### config.mk
export PLATFORM = asap7
export DESIGN_NAME = morse_encoder
export DESIGN_NICKNAME = d
export VERILOG_FILES = /design/src/rtl/morse_encoder.sv
export SDC_FILE = /design/constraint.sdc
export NUM_CORES = 1
export LEC_CHECK = 0
export BUFFER_PORTS_ARGS = -buffer_cell BUFx2_ASAP7_75t_R
export CORE_MARGIN = 2.5
export CORE_UTILIZATION = 55
export CORNER = TC
export DETAILED_ROUTE_END_ITERATION = 6
export GPL_ROUTABILITY_DRIVEN = 0
export PLACE_DENSITY = 0.76
export SLEW_MARGIN = 5
export SYNTH_ARGS = -nofsm -noshare
export SYNTH_HDL_FRONTEND = slang
export SYNTH_SLANG_ARGS = --single-unit
### constraint.sdc
# times in ps, capacitances in fF
create_clock -name clk -period 910 [get_ports clk]
set_clock_uncertainty 20 [all_clocks]
set_input_delay 136.5 -clock clk [delete_from_list [all_inputs] [get_ports clk]]
set_output_delay 136.5 -clock clk [all_outputs]
set_load 5 [all_outputs]
### src/rtl/morse_encoder.sv
// Serial Morse encoder: one ASCII character in, timed dot/dash/letter-gap/word-gap strobes out.
// Optional build macro MORSE_LOWERCASE_EN maps a-z onto A-Z.
//
// state | meaning
// IDLE  | waiting for a character, din_ready high
// SYM   | a dot or dash strobe is on the outputs this cycle
// GAP   | inter-symbol silence, GAP_CYCLES cycles after every symbol
// LGAP  | letter-gap strobe on the outputs, character complete
// WGAP  | word-gap strobe on the outputs (ASCII space)
// ERR   | error strobe on the outputs (unsupported character)
module morse_encoder #(
    parameter int GAP_CYCLES = 1
) (
    input  logic       clk,
    input  logic       rst,
    input  logic [7:0] din,
    input  logic       din_valid,
    output logic       din_ready,
    output logic       dot,
    output logic       dash,
    output logic       lg,
    output logic       wg,
    output logic       busy,
    output logic       error
);

    typedef enum logic [2:0] {IDLE, SYM, GAP, LGAP, WGAP, ERR} state_t;

    localparam logic [4:0] S_DOT  = 5'b10000;
    localparam logic [4:0] S_DASH = 5'b01000;
    localparam logic [4:0] S_LG   = 5'b00100;
    localparam logic [4:0] S_WG   = 5'b00010;
    localparam logic [4:0] S_ERR  = 5'b00001;

    localparam bit         NO_GAP   = (GAP_CYCLES == 0);
    localparam logic [3:0] GAP_LOAD = 4'(GAP_CYCLES - 1);

    state_t     state, state_n;
    logic [4:0] strb_q, strb_n;
    logic       busy_q;
    logic [4:0] pat_q, pat_n;
    logic [2:0] rem_q, rem_n;
    logic [3:0] gap_q, gap_n;
    logic       advance;
    logic       accept;
    logic [8:0] lk;
    logic [4:0] aligned;

    // Returns {supported, length[2:0], pattern[4:0]}; pattern right-aligned, MSB first, 1 = dash.
    function automatic logic [8:0] lookup(input logic [7:0] c);
        logic [7:0] u;
        u = c;
`ifdef MORSE_LOWERCASE_EN
        if (c >= 8'd97 && c <= 8'd122) u = c - 8'd32;
`endif
        case (u)
            8'd65: lookup = {1'b1, 3'd2, 5'b00001}; // A
            8'd66: lookup = {1'b1, 3'd4, 5'b01000}; // B
            8'd67: lookup = {1'b1, 3'd4, 5'b01010}; // C
            8'd68: lookup = {1'b1, 3'd3, 5'b00100}; // D
            8'd69: lookup = {1'b1, 3'd1, 5'b00000}; // E
            8'd70: lookup = {1'b1, 3'd4, 5'b00010}; // F
            8'd71: lookup = {1'b1, 3'd3, 5'b00110}; // G
            8'd72: lookup = {1'b1, 3'd4, 5'b00000}; // H
            8'd73: lookup = {1'b1, 3'd2, 5'b00000}; // I
            8'd74: lookup = {1'b1, 3'd4, 5'b00111}; // J
            8'd75: lookup = {1'b1, 3'd3, 5'b00101}; // K
            8'd76: lookup = {1'b1, 3'd4, 5'b00100}; // L
            8'd77: lookup = {1'b1, 3'd2, 5'b00011}; // M
            8'd78: lookup = {1'b1, 3'd2, 5'b00010}; // N
            8'd79: lookup = {1'b1, 3'd3, 5'b00111}; // O
            8'd80: lookup = {1'b1, 3'd4, 5'b00110}; // P
            8'd81: lookup = {1'b1, 3'd4, 5'b01101}; // Q
            8'd82: lookup = {1'b1, 3'd3, 5'b00010}; // R
            8'd83: lookup = {1'b1, 3'd3, 5'b00000}; // S
            8'd84: lookup = {1'b1, 3'd1, 5'b00001}; // T
            8'd85: lookup = {1'b1, 3'd3, 5'b00001}; // U
            8'd86: lookup = {1'b1, 3'd4, 5'b00001}; // V
            8'd87: lookup = {1'b1, 3'd3, 5'b00011}; // W
            8'd88: lookup = {1'b1, 3'd4, 5'b01001}; // X
            8'd89: lookup = {1'b1, 3'd4, 5'b01011}; // Y
            8'd90: lookup = {1'b1, 3'd4, 5'b01100}; // Z
            8'd48: lookup = {1'b1, 3'd5, 5'b11111}; // 0
            8'd49: lookup = {1'b1, 3'd5, 5'b01111}; // 1
            8'd50: lookup = {1'b1, 3'd5, 5'b00111}; // 2
            8'd51: lookup = {1'b1, 3'd5, 5'b00011}; // 3
            8'd52: lookup = {1'b1, 3'd5, 5'b00001}; // 4
            8'd53: lookup = {1'b1, 3'd5, 5'b00000}; // 5
            8'd54: lookup = {1'b1, 3'd5, 5'b10000}; // 6
            8'd55: lookup = {1'b1, 3'd5, 5'b11000}; // 7
            8'd56: lookup = {1'b1, 3'd5, 5'b11100}; // 8
            8'd57: lookup = {1'b1, 3'd5, 5'b11110}; // 9
            8'd61: lookup = {1'b1, 3'd5, 5'b10001}; // =
            default: lookup = 9'd0;
        endcase
    endfunction

    assign din_ready = (state == IDLE) && !rst;
    assign accept    = din_valid && din_ready;
    assign {dot, dash, lg, wg, error} = strb_q;
    assign busy = busy_q;

    always_comb begin
        state_n = state;
        strb_n  = '0;
        pat_n   = pat_q;
        rem_n   = rem_q;
        gap_n   = gap_q;
        advance = 1'b0;
        lk      = lookup(din);
        aligned = lk[4:0] << (3'd5 - lk[7:5]);

        case (state)
            IDLE: begin
                if (accept) begin
                    if (lk[8]) begin
                        // First symbol leaves straight from the accept edge; the rest are shifted out of pat_q.
                        strb_n  = aligned[4] ? S_DASH : S_DOT;
                        pat_n   = {aligned[3:0], 1'b0};
                        rem_n   = lk[7:5] - 3'd1;
                        state_n = SYM;
                    end else if (din == 8'd32) begin
                        strb_n  = S_WG;
                        state_n = WGAP;
                    end else begin
                        strb_n  = S_ERR;
                        state_n = ERR;
                    end
                end
            end
            SYM: begin
                if (NO_GAP) begin
                    advance = 1'b1;
                end else begin
                    gap_n   = GAP_LOAD;
                    state_n = GAP;
                end
            end
            GAP: begin
                if (gap_q == 4'd0) advance = 1'b1;
                else               gap_n = gap_q - 4'd1;
            end
            default: state_n = IDLE;
        endcase

        if (advance) begin
            if (rem_q != 3'd0) begin
                strb_n  = pat_q[4] ? S_DASH : S_DOT;
                pat_n   = {pat_q[3:0], 1'b0};
                rem_n   = rem_q - 3'd1;
                state_n = SYM;
            end else begin
                strb_n  = S_LG;
                state_n = LGAP;
            end
        end
    end

    always_ff @(posedge clk) begin
        if (rst) begin
            state  <= IDLE;
            strb_q <= '0;
            busy_q <= 1'b0;
            pat_q  <= '0;
            rem_q  <= '0;
            gap_q  <= '0;
        end else begin
            state  <= state_n;
            strb_q <= strb_n;
            busy_q <= (state_n != IDLE);
            pat_q  <= pat_n;
            rem_q  <= rem_n;
            gap_q  <= gap_n;
        end
    end

endmodule

== Word level (Yosys, flattened, before mapping) ==
Memories as Yosys holds them, arrays and structs flattened.
Cells that the tools add are included.

* Memory bits (writable): 0
* Bits in latches: 0
* Input port bits: 11
* Logic and storage cells: 54
* Memories: 1
* ROM bits: 1,152
* Register bits after elaboration: 21
* Output and inout bits: 7

* $lt $le $gt $ge: 0
* Shifts and indexed selects: 1
* Multiply operators: 0
* Reduce and logical (&&, ||, !) cells: 9
* $add $sub $neg: 4
* Bitwise operators: 0
* Muxes and demuxes: 29
* Div/mod/pow operators: 0
* Equality and inequality tests: 4

{| class="wikitable"
|+ Memory list
! name !! depth !! width !! read ports !! clocked after memory_dff !! wr ports !! line !! source
|-
| (name not given) || 128 || 9 || 1 || 0 || 0 || 56 || <nowiki>case (u)</nowiki>
|}

{| class="wikitable"
|+ Operator list
! cell !! number
|-
| two-way mux 5 bit || 12
|-
| two-way mux 3 bit || 8
|-
| two-way mux 9 bit || 1
|-
| one-hot mux 3 bit (3 select lines) || 1
|-
| == test 8 x 6 -> 1 bit (second input constant) || 1
|-
| one-hot mux 4 bit (2 select lines) || 1
|-
| nonzero test 3 bit || 2
|-
| subtractor 3 x 1 -> 3 bit (second input constant) || 2
|-
| << shifter 5 x 3 -> 5 bit || 1
|-
| logical NOT 4 bit || 1
|-
| two-way mux 2 bit || 2
|-
| two-way mux 4 bit || 1
|-
| subtractor 4 x 1 -> 4 bit (second input constant) || 1
|-
| == test 3 x 1 -> 1 bit (second input constant) || 1
|-
| == test 3 x 2 -> 1 bit (second input constant) || 1
|-
| logical NOT 3 bit || 1
|-
| two-way mux 1 bit || 3
|-
| subtractor 3 bit (first input constant) || 1
|-
| logical AND 1 bit || 2
|-
| inequality test 2 bit (second input constant) || 1
|-
| AND reduction 2 bit || 1
|-
| nonzero test 2 bit || 1
|-
| logical NOT 1 bit || 1
|}

== Depth between registers and ports, before layout ==
Gate-level depths: netlist of the first run.
An unclocked memory read counts as a cell.

* Depth in word-level cells: 9
* Depth in mapped cells: 10
* Mapped depth without buffers: 8

== Least setup slack after synthesis of the first run ==
No wires, ideal clock.

* Path kind: input to register
* Start: in rst
* End: reg rem_q[0]
* Slack: 500.9 ps
* Arrival: 367.7 ps
* Library setup time: 21.4 ps
* Buffers on the path: 3
* Cell stages on the path: 10
* Cells stage by stage: BUFx3 > INVx3 > AND4x1 > BUFx2 > AND2x2 > AND2x2 > BUFx6f > INVx1 > AO21x1 > AOI211x1

* Word-level cells in the longest chain between the ends: 7

{| class="wikitable"
|+ Ends and longest elaborated chain
! item !! line !! source
|-
| start: declaration || 15 || <nowiki>input logic rst,</nowiki>
|-
| logical NOT 1 bit (*) || 98 || <nowiki>assign din_ready = (state == IDLE) && !rst;</nowiki>
|-
| logical AND 1 bit (*) || 98 ||
|-
| via din_ready || 18 || <nowiki>output logic din_ready,</nowiki>
|-
| logical AND 1 bit (*) || 99 || <nowiki>assign accept = din_valid && din_ready;</nowiki>
|-
| two-way mux 3 bit (*) || 115 || <nowiki>if (accept) begin</nowiki>
|-
| two-way mux 3 bit (*) || 113 || <nowiki>case (state)</nowiki>
|-
| two-way mux 3 bit || 147 || <nowiki>if (rem_q != 3'd0) begin</nowiki>
|-
| two-way mux 3 bit (*) || 146 || <nowiki>if (advance) begin</nowiki>
|-
| end signal: assignment || 172 || <nowiki>rem_q <= rem_n;</nowiki>
|-
| end: declaration || 42 || <nowiki>logic [2:0] rem_q, rem_n;</nowiki>
|}

The timed path passes the listed nets; every way through them passes the cells marked *.
A chain may end at the register's enable or synchronous reset.

== Worst setup path in the final report of the first run ==
* Start: in rst
* End: out din_ready

* Word-level cells in the longest chain between the ends: 2

{| class="wikitable"
|+ Ends and longest elaborated chain
! item !! line
|-
| logical NOT 1 bit || 98
|-
| logical AND 1 bit || 98
|-
| end: declaration || 18
|}

No other way between the ends.

==> results.txt, run 1 <==
----------------------------------------------------
[Worst setup path]
  Critical path data arrival time ... 273 ps
  Worst Setup Start Kind ... primary input
  Sort of element at the end of the critical path ... primary output
  WS Path Type ... primary input to primary output
  Top fanout value on the critical path ... 10
  Required @ worst endpoint ... 754 ps
  Worst setup path startpoint ... rst
  Worst r2r src ... gap_q[0]

[Clock network]
  Clock-pin slew on the worst setup and hold paths ... 36 ps
  Level count of the clock H-tree ... 1
  Count of cells resized by post-cts repair ... 0
  TritonCTS clock tree ... done
  Post-CTS Hold Fix Bufs ... 0
  Later-pin clock latency in the skew report ... 48 ps
  Clk sink count ... 21
  Buffers from clock root to sink, at most ... 2
  TritonCTS Buffers ... 3
  Setup Fix Bufs, Post-CTS ... 0
  CTS Root Buffer Type ... BUFx2_ASAP7_75t_R

[Synth]
  Netlist cell types ... 35
  Total standard cell area after synthesis ... 25.2 um2
  Async set or reset register ratio after synthesis ... 0
  Mean cell area of the mapped netlist ... 0.114 um2
  Proportion of synthesized chip area in sequential cells ... 0.243
  Syn. warnings ... 1
  Post-synthesis cell count ... 221
  Syn nets ... 232
  Commonest register cell after synthesis ... DFFHQNx1_ASAP7_75t_R
  Synthesis-stage register bit count ... 21

[STA]
  Remaining max-slew budget at the tightest pin ... 0.753
  Max Clk Rate ... 2330 MHz
  Unrepaired setup endpoints after global routing ... no
  Worst Slack Setup Final ... 480 ps
  Number of endpoints failing setup at the final stage ... 0
  Setup TNS Final ... 0 ps
  Number of hold-slack violations in the final timing report ... 0
  Final Critical Period ... 430 ps
  Worst-Margin Slew ... 79.2 ps
  Max Transition Viols Final ... 0
  Final Cycle Share ... 0.472

[Layout]
  Leading cell type in the layout, fill and taps excluded ... OR3x1_ASAP7_75t_R
  Area growth from synthesis to layout ... 6.08%
  Net count of the finished layout ... 241
  Highest-count cells in the layout ignoring fill and taps ... OR3x1_ASAP7_75t_R, AO21x1_ASAP7_75t_R, DFFHQNx1_ASAP7_75t_R, BUFx2_ASAP7_75t_R, INVx1_ASAP7_75t_R
  Antenna diode count ... 0
  Fraction of final layout cells with drive strength greater than 1 ... 0.297

[Global route]
  Overall global routing resource usage ... 0.0439
  Final global-route overflow total ... 0
  First-pass GRT wire length ... 817 um
  Via count of the first global-routing pass ... 1697
  Pin count of the biggest net entering global routing ... 21

[Floorplan]
  Placeable core area ... 43.4 um2
  Starting Density ... 0.581
  Total number of placement rows ... 24
  Die extent in x ... 11.8 um
  Die Outline Area ... 138 um2
  Chip Height ... 11.8 um
  Number of top-level design ports ... 18

[Drt]
  Final wirelength ... 490 um
  Number of violations reported at the end of detailed-routing iteration 0 ... 52
  Number of remaining DRC errors ... 0
  Routed wire per std cell ... 1.77 um
  First drt pass iteration count ... 4
  Vias after detailed routing ... 1956
  Final ANT Viol Nets ... 0
  Drt via density ... 7.06

[Worst hold path]
  Worst min-delay path category ... flip-flop to flip-flop
  Startpoint of the lowest-slack hold path ... pat_q[2]

[Power and ir drop]
  PnR Total Power ... 0.0771 mW
  Highest ir drop seen on vdd ... 0.688 mV
  P per Cell Area ... 2890 mW/mm2
  Cell leakage power ... 23.0 nW

[Place]
  Post-detailed-placement half-perimeter wirelength ... 384 um
  IO buf count ... 17
  Worst Setup Slack post-DPL ... 447 ps

[Run status]
  Status ... complete, no violations

[Job]
  MaxCap Viol Count ... 0

----------------------------------------------------
[flip-flops by register name, indices dropped and copies added, names as in the netlist]
name / flops
pat_q: 5
rem_q: 3
state: 3
strb_q: 5
busy: 1
gap_q: 4
[worst max-delay path, cell delays in order]
cell	delay, ps
BUFx2_ASAP7_75t_R	33
INVx3_ASAP7_75t_R	26
AND4x1_ASAP7_75t_R	43
BUFx2_ASAP7_75t_R	33
[power breakdown]
part           switching [mW]  leakage [nW]  internal [mW]
Clock                 0.00817         0.273        0.00450
Combinational          0.0174          18.1         0.0138
Sequential            0.00183          4.63         0.0314
[metal layers]
layer / routed length (um) / GRT usage
M2: 203 / 0.106
M3: 229 / 0.0780
M4: 49 / 0.0198
M5: 7 / 0.00921
M6: 0 / 0
M7: 0 / 0
[path summary, 6_finish.rpt]
check                                  to  slack [ps]  cells past startpoint
worst max-delay path            din_ready         480                      4
worst min-delay path             pat_q[3]          36                      1
worst max register to register   pat_q[3]         604                      6
worst min register to register   pat_q[3]          36                      1
[cell families (layout without fill, tap and decap cells)]
group | after synthesis | count (layout) | share of synthesized area
simple gates | 96 | 96 | 0.346
compound gates | 66 | 66 | 0.299
buf+inv | 36 | 44 | 0.0990
flops | 21 | 21 | 0.243
xor+xnor | 2 | 2 | 0.0133
[Yosys cell counts, drive strengths merged, types with 2 or more instances]
library cell | instances | share of area
OR5 | 2 | 0.0093
AOI211 | 3 | 0.021
BUF | 13 | 0.056
OR3 | 23 | 0.080
OA21 | 11 | 0.045
AO32 | 4 | 0.019
NAND2 | 11 | 0.038
OAI21 | 11 | 0.051
AND5 | 2 | 0.0093
OR2 | 6 | 0.021
AND3 | 16 | 0.056
AO21 | 22 | 0.076
INV | 23 | 0.043
AND4 | 5 | 0.020
NOR2 | 12 | 0.042
DFFHQN | 21 | 0.24
AND2 | 14 | 0.049
AOI21 | 2 | 0.0093
OA211 | 6 | 0.028
OR4 | 4 | 0.016
[per-stage QoR]
step                      utilization  cells  cell area, um2  hold slack (ps)
final                           0.616    277            26.7             35.7
after global routing            0.616    277            26.7             37.9
after CTS                       0.616    277            26.7             34.8
after detailed placement        0.609    273            26.4             37.3
after global placement          0.609    273            26.4             39.5
after floorplan                     -    221            25.2             35.5
[layout make-up]
type                       count  area (um2)
inverter                      23        1.09
sequential                    21        6.12
fill                         241        16.7
multi-input combinational    164        16.6
timing repair buffer          17        1.24
tap                           48        1.40
clock buffer                   4       0.292
Power figures use the tool's default switching activity.
==> inputs of run 2 (changes only) <==
--- a/config.mk
+++ b/config.mk
@@ -5,13 +5,14 @@
 export SDC_FILE = /design/constraint.sdc
 export NUM_CORES = 1
 export LEC_CHECK = 0
+export ABC_AREA = 1
 export BUFFER_PORTS_ARGS = -buffer_cell BUFx2_ASAP7_75t_R
 export CORE_MARGIN = 2.5
 export CORE_UTILIZATION = 55
 export CORNER = TC
 export DETAILED_ROUTE_END_ITERATION = 6
 export GPL_ROUTABILITY_DRIVEN = 0
-export PLACE_DENSITY = 0.76
+export PLACE_DENSITY = 0.79
 export SLEW_MARGIN = 5
 export SYNTH_ARGS = -nofsm -noshare
 export SYNTH_HDL_FRONTEND = slang
==> constraint.sdc (replaced) <==
# times in ps, capacitances in fF
create_clock -name clk -period 370 [get_ports clk]
set_clock_uncertainty 20 [all_clocks]
set_input_delay 55.5 -clock clk [delete_from_list [all_inputs] [get_ports clk]]
set_output_delay 55.5 -clock clk [all_outputs]
set_load 5 [all_outputs]
==> run 2 against run 1 <==
Flip-flop and latch count unchanged. Core utilization shrank 0.57 points. Clock-buffer cell count unchanged. Setup slack got worse by 430 ps. Register-to-register slack worse by 550 ps. Critical path type is now flip-flop to flip-flop. Largest power group is now combinational logic.
==> results.txt, run 2 <==
----------------------------------------------------
[Run status]
  Status ... complete, no violations

[Synth]
  Syn. warnings ... 1
  Post-synthesis cell count ... 259
  Main area contributors after synthesis ... DFFHQNx1_ASAP7_75t_R, OAI21x1_ASAP7_75t_R, AOI21x1_ASAP7_75t_R, NAND2x1_ASAP7_75t_R, NOR2x1_ASAP7_75t_R
  Async set or reset register ratio after synthesis ... 0
  Mean cell area of the mapped netlist ... 0.111 um2
  Commonest register cell after synthesis ... DFFHQNx1_ASAP7_75t_R
  Most frequent cells after synthesis ... INVx1_ASAP7_75t_R, NAND2x1_ASAP7_75t_R, NOR2x1_ASAP7_75t_R, OAI21x1_ASAP7_75t_R, AOI21x1_ASAP7_75t_R
  Proportion of synthesized chip area in sequential cells ... 0.213
  Yosys top cell area share ... 0.213
  Syn nets ... 270
  Cell taking the most area after synthesis ... DFFHQNx1_ASAP7_75t_R
  Synthesis-stage register bit count ... 21
  Netlist cell types ... 33
  Count leader, synth ... INVx1_ASAP7_75t_R
  Total standard cell area after synthesis ... 28.8 um2

[Clock network]
  Clock-pin slew on the worst setup and hold paths ... 34 ps
  Clk sink count ... 21
  Setup Fix Bufs, Post-CTS ... 0
  Level count of the clock H-tree ... 1
  Count of cells resized by post-cts repair ... 0
  TritonCTS Buffers ... 3
  CTS Root Buffer Type ... BUFx2_ASAP7_75t_R
  Later-pin clock latency in the skew report ... 48 ps
  Buffers from clock root to sink, at most ... 2
  Post-CTS Hold Fix Bufs ... 0
  TritonCTS clock tree ... done

[Drt]
  Number of violations reported at the end of detailed-routing iteration 0 ... 46
  Amount of wire on M3 after detailed routing ... 232 um
  Final wirelength ... 517 um
  DR WL M4 ... 54 um
  Highest layer used for signal routing ... M5
  Final ANT Viol Nets ... 0
  Sum of routed wire segments on M2 ... 214 um
  Drt via density ... 6.28
  Vias after detailed routing ... 2065
  Routed wire per std cell ... 1.57 um
  First drt pass iteration count ... 2
  Number of remaining DRC errors ... 0

[Worst setup path]
  Required @ worst endpoint ... 397 ps
  Worst Setup Start Kind ... flip-flop
  End of the worst register-to-register path ... pat_q[2]
  WS Path Type ... flip-flop to flip-flop
  Worst r2r src ... state[1]
  Sort of element at the end of the critical path ... flip-flop
  Critical path data arrival time ... 343 ps
  R2R cell count ... 8
  Top fanout value on the critical path ... 7
  Worst setup path startpoint ... state[1]
  Setup slack of the worst register-to-register path ... 54 ps

[STA]
  Final Cycle Share ... 0.854
  Unrepaired setup endpoints after global routing ... no
  Number of hold-slack violations in the final timing report ... 0
  Final Critical Period ... 316 ps
  Number of endpoints failing setup at the final stage ... 0
  Worst-Margin Slew ... 59.8 ps
  Max Transition Viols Final ... 0
  Setup TNS Final ... 0 ps
  Worst Slack Setup Final ... 54.0 ps
  Max Clk Rate ... 3160 MHz
  Tightest hold margin ... 8.22 ps
  Remaining max-slew budget at the tightest pin ... 0.813

[Power and ir drop]
  P per Cell Area ... 8020 mW/mm2
  Highest ir drop seen on vdd ... 2.60 mV
  Cell leakage power ... 26.5 nW

[Worst hold path]
  Startpoint of the lowest-slack hold path ... rst
  Worst min-delay path category ... primary input to flip-flop
  Hold Crit Endpoint ... pat_q[2]
  WHS Path Cells ... 2

[Place]
  IO buf count ... 17
  Area after DPL ... 30.5 um2
  Post-detailed-placement half-perimeter wirelength ... 447 um
  Worst Setup Slack post-DPL ... 18.8 ps

[Floorplan]
  Total number of placement rows ... 26
  Number of top-level design ports ... 18
  Chip Height ... 12.2 um
  Die Outline Area ... 150 um2
  Die extent in x ... 12.2 um
  Starting Density ... 0.571
  Placeable core area ... 50.4 um2

[Global route]
  First-pass GRT wire length ... 873 um
  Pin count of the biggest net entering global routing ... 13
  Via count of the first global-routing pass ... 1877
  Overall global routing resource usage ... 0.0437
  Final global-route overflow total ... 0

[Layout]
  Antenna diode count ... 0
  Filler instances ... 266
  Net count of the finished layout ... 289
  Area growth from synthesis to layout ... 6.89%
  Highest-count cells in the layout ignoring fill and taps ... INVx1_ASAP7_75t_R, NAND2x1_ASAP7_75t_R, NOR2x1_ASAP7_75t_R
  Layout Utilization ... 0.610
  Fraction of final layout cells with drive strength greater than 1 ... 0.278
  Top flop regs ... pat_q (5), strb_q (5), gap_q (4)
  Final Cell Area ... 30.8 um2
  Leading cell type in the layout, fill and taps excluded ... INVx1_ASAP7_75t_R

[Job]
  MaxCap Viol Count ... 0

----------------------------------------------------
==> run 2: cell count changes in the layout (fill, tap and decap cells not counted), sizes merged, moves of 5 or more <==
cell / delta
INV: +24
AO21: -5
BUF: +8
OA211: -6
OAI21: +12
OR3: -18
AOI21: +20
NOR2: +17
NAND2: +19
==> run 2: worst max path at each step <==
stage                           to  slack (ps)  cells past startpoint
after CTS                 pat_q[2]          57                      8
after detailed placement  pat_q[2]          19                     11
final                     pat_q[2]          54                      8
after global placement    pat_q[2]          24                     11
after global routing      rem_q[0]          45                      8
after floorplan           rem_q[1]          61                     11
==> run 2: power breakdown <==
group / internal, mW / total [mW] / switching [mW]
registers: 0.0873 / 0.0939 / 0.00667
clock network: 0.0111 / 0.0309 / 0.0199
logic: 0.0492 / 0.122 / 0.0727
==> run 2: cell type report <==
| type | count | area [um2] | share of cell area |
|---|---|---|---|
| well taps | 52 | 1.52 | 0.0493 |
| multi-input cells | 180 | 18.5 | 0.602 |
| clock buffers | 4 | 0.292 | 0.00948 |
| flip-flops and latches | 21 | 6.12 | 0.199 |
| repair buffers | 25 | 1.94 | 0.0630 |
| inverters | 47 | 2.36 | 0.0768 |
==> run 2: layer usage <==
| layer | track usage | up-vias |
|---|---|---|
| M3 | 0.0786 | 127 |
| M5 | 0.0122 | 0 |
| M2 | 0.109 | 1063 |
| M6 | 0 | 0 |
| M1 | - | 861 |
| M4 | 0.0122 | 14 |
| M7 | 0 | - |
==> run 2: worst max-delay path, cell delays in order (launching register included) <==
cell and delay, ps:
DFFHQNx1_ASAP7_75t_R 59, INVx1_ASAP7_75t_R 12, AND3x1_ASAP7_75t_R 34, AND3x1_ASAP7_75t_R 50, AND2x2_ASAP7_75t_R 42, INVx1_ASAP7_75t_R 31
NAND2x1_ASAP7_75t_R 28, OA21x2_ASAP7_75t_R 28, OAI21x1_ASAP7_75t_R 9
==> run 2: per-stage QoR <==
stage / total power, mW / std cells
after global placement: 0.217 / 325
after detailed placement: 0.219 / 325
after global routing: 0.256 / 329
after CTS: 0.247 / 329
final: 0.247 / 329
after floorplan: 0.206 / 259
==> run 2: cell families (layout without fill, tap and decap cells) <==
kind of cell	Yosys count	in the layout	share of synthesized area
AOI/OAI and AO/OA	79	79	0.301
buffers and inverters	58	76	0.143
and+or+nand+nor	99	99	0.331
DFF	21	21	0.213
xor gates and xnor gates	2	2	0.0117
==> inputs of run 3 (changes only) <==
--- a/config.mk
+++ b/config.mk
@@ -7,12 +7,14 @@
 export LEC_CHECK = 0
 export ABC_AREA = 1
 export BUFFER_PORTS_ARGS = -buffer_cell BUFx2_ASAP7_75t_R
+export CORE_ASPECT_RATIO = 1.75
 export CORE_MARGIN = 2.5
 export CORE_UTILIZATION = 55
 export CORNER = TC
 export DETAILED_ROUTE_END_ITERATION = 6
 export GPL_ROUTABILITY_DRIVEN = 0
 export PLACE_DENSITY = 0.79
+export RECOVER_POWER = 25
 export SLEW_MARGIN = 5
 export SYNTH_ARGS = -nofsm -noshare
 export SYNTH_HDL_FRONTEND = slang
==> run 3 against run 2 <==
Via count is 2.6% lower. Flip-flop and latch count stayed put. Setup slack better by 12 ps. Register-to-register slack better by 12 ps. Sequential power hardly changed. Critical path depth is 1 higher. Non-clock buffer count is 7 higher. Sequential share of layout area is 0.64 points lower. Clock power hardly changed. Combinational power hardly changed. Die area is 1.9% higher. Critical path type unchanged. Critical endpoint is now pat_q[4]. Largest power group unchanged.
==> results.txt, run 3 (synthesis results as in run 2) <==
----------------------------------------------------
[Run status]
  Status ... complete, no violations

[STA]
  Max Transition Viols Final ... 0
  Unrepaired setup endpoints after global routing ... no
  Final Cycle Share ... 0.822
  Number of endpoints failing setup at the final stage ... 0
  Remaining max-slew budget at the tightest pin ... 0.810
  Number of hold-slack violations in the final timing report ... 0
  Worst Slack Setup Final ... 65.7 ps
  Setup TNS Final ... 0 ps
  Final Critical Period ... 304 ps
  Max Clk Rate ... 3290 MHz
  Worst-Margin Slew ... 60.9 ps

[Worst setup path]
  Worst r2r src ... state[2]
  Worst Setup Start Kind ... flip-flop
  End of the worst register-to-register path ... pat_q[4]
  Logic depth of the worst path, buffers included ... 9
  Top cell family by delay on the critical path ... simple AND/OR/NAND/NOR gates
  Cells along the critical path ... AND2x2 > AND3x2 > AND2x2 > INVx1 > AO21x1 > BUFx3 > NOR2x1 > OAI21x1 > AOI21x1
  WS Path Type ... flip-flop to flip-flop
  Cell seen most often among critical-path stages ... AND2x2_ASAP7_75t_R
  Total buffers and inverters traversed by the critical path ... 2
  Top fanout value on the critical path ... 6
  Critical path data arrival time ... 320 ps
  Sort of element at the end of the critical path ... flip-flop
  Worst setup endpoint ... pat_q[4]
  Required @ worst endpoint ... 385 ps
  Largest stage delay, worst path ... 59 ps
  R2R cell count ... 9
  Setup slack of the worst register-to-register path ... 66 ps
  Worst setup path startpoint ... state[2]
  Highest-delay cell along the critical path ... DFFHQNx1_ASAP7_75t_R

[Clock network]
  Setup Fix Bufs, Post-CTS ... 0
  Level count of the clock H-tree ... 1
  TritonCTS clock tree ... done
  Later-pin clock latency in the skew report ... 47 ps
  Clock-pin slew on the worst setup and hold paths ... 35 ps
  Count of cells resized by post-cts repair ... 0
  Clk sink count ... 21
  Post-CTS Hold Fix Bufs ... 0
  CTS Root Buffer Type ... BUFx2_ASAP7_75t_R
  TritonCTS Buffers ... 3
  Buffers from clock root to sink, at most ... 2

[Floorplan]
  Die Outline Area ... 153 um2
  Number of top-level design ports ... 18
  Die extent in x ... 10.5 um
  Starting Density ... 0.581
  Placeable core area ... 49.6 um2
  Chip Height ... 14.6 um
  Total number of placement rows ... 34

[Layout]
  Highest-count cells in the layout ignoring fill and taps ... INVx1_ASAP7_75t_R, NAND2x1_ASAP7_75t_R, NOR2x1_ASAP7_75t_R
  Antenna diode count ... 0
  Net count of the finished layout ... 296
  Area growth from synthesis to layout ... 10.4%
  Top flop regs ... pat_q (5), strb_q (5), gap_q (4)
  Fraction of final layout cells with drive strength greater than 1 ... 0.292
  Leading cell type in the layout, fill and taps excluded ... INVx1_ASAP7_75t_R

[Power and ir drop]
  Combinational cell fraction of total power ... 0.500
  Cell leakage power ... 27.4 nW
  Highest ir drop seen on vdd ... 4.48 mV
  Switching pwr ... 0.0995 mW
  Flop pwr share ... 0.376
  P per Cell Area ... 7860 mW/mm2
  Internal Dissipation ... 0.150 mW
  Clk pwr share ... 0.124
  Switching share of power ... 0.398

[Drt]
  Number of violations reported at the end of detailed-routing iteration 0 ... 26
  First drt pass iteration count ... 2
  Final wirelength ... 541 um
  Vias after detailed routing ... 2012
  Number of remaining DRC errors ... 0
  Final ANT Viol Nets ... 0
  Routed wire per std cell ... 1.54 um
  Drt via density ... 5.72

[Global route]
  Pin count of the biggest net entering global routing ... 13
  Final global-route overflow total ... 0
  Via count of the first global-routing pass ... 2020
  First-pass GRT wire length ... 903 um
  Overall global routing resource usage ... 0.0453

[Worst hold path]
  WHS Path Cells ... 3
  Worst min-delay path category ... primary input to flip-flop

[Place]
  IO buf count ... 17
  Worst Setup Slack post-DPL ... 27.1 ps
  Post-detailed-placement half-perimeter wirelength ... 503 um

[Job]
  MaxCap Viol Count ... 0

----------------------------------------------------
run 3: how the worst min path moves through the flow:
stage / from / end
floorplan: pat_q[0] / pat_q[0]
global placement: gap_q[3] / gap_q[3]
detailed placement: pat_q[0] / pat_q[0]
CTS: rst / pat_q[2]
global route: rst / pat_q[2]
finish: rst / pat_q[2]
run 3: cell type report:
| class | instances | area (um2) |
|---|---|---|
| multi-input cells | 180 | 18.5 |
| fillers | 305 | 17.8 |
| flip-flops and latches | 21 | 6.12 |
| repair buffers | 32 | 2.55 |
| inverters | 47 | 2.36 |
| well taps | 68 | 1.98 |
| clock buffers | 4 | 0.292 |
run 3: power groups by stage:
stage | sequential (mW) | combinational, mW | clock (mW)
2_1_floorplan | 0.0965 | 0.110 | 0
3_3_place_gp | 0.0971 | 0.125 | 0
3_5_place_dp | 0.0973 | 0.126 | 0
4_1_cts | 0.0940 | 0.126 | 0.0312
5_1_grt | 0.0947 | 0.133 | 0.0334
6_report | 0.0939 | 0.125 | 0.0309
run 3: routing by layer:
metal / part of all wire / wire length (um) / GRT usage
M7: 0 / 0 / 0
M6: 0 / 0 / 0
M5: 0.035 / 19 / 0.0175
M4: 0.026 / 14 / 0.00653
M3: 0.67 / 361 / 0.127
M2: 0.27 / 145 / 0.0608
run 3: tightest hold or removal path, cell delays in order:
cell                 delay, ps
BUFx2_ASAP7_75t_R           15
BUFx3_ASAP7_75t_R           24
OAI21x1_ASAP7_75t_R         10
run 3: through the flow:
stage / std cells / area, um2 / total power, mW / utilization / hold WS, ps
after floorplan: 259 / 28.8 / 0.206 / - / 38.9
after global placement: 348 / 31.6 / 0.222 / 0.636 / 42.4
after detailed placement: 348 / 31.6 / 0.223 / 0.636 / 42.7
after CTS: 352 / 31.8 / 0.251 / 0.642 / 17.8
after global routing: 352 / 31.8 / 0.261 / 0.641 / 16.4
final: 352 / 31.8 / 0.250 / 0.641 / 17.4
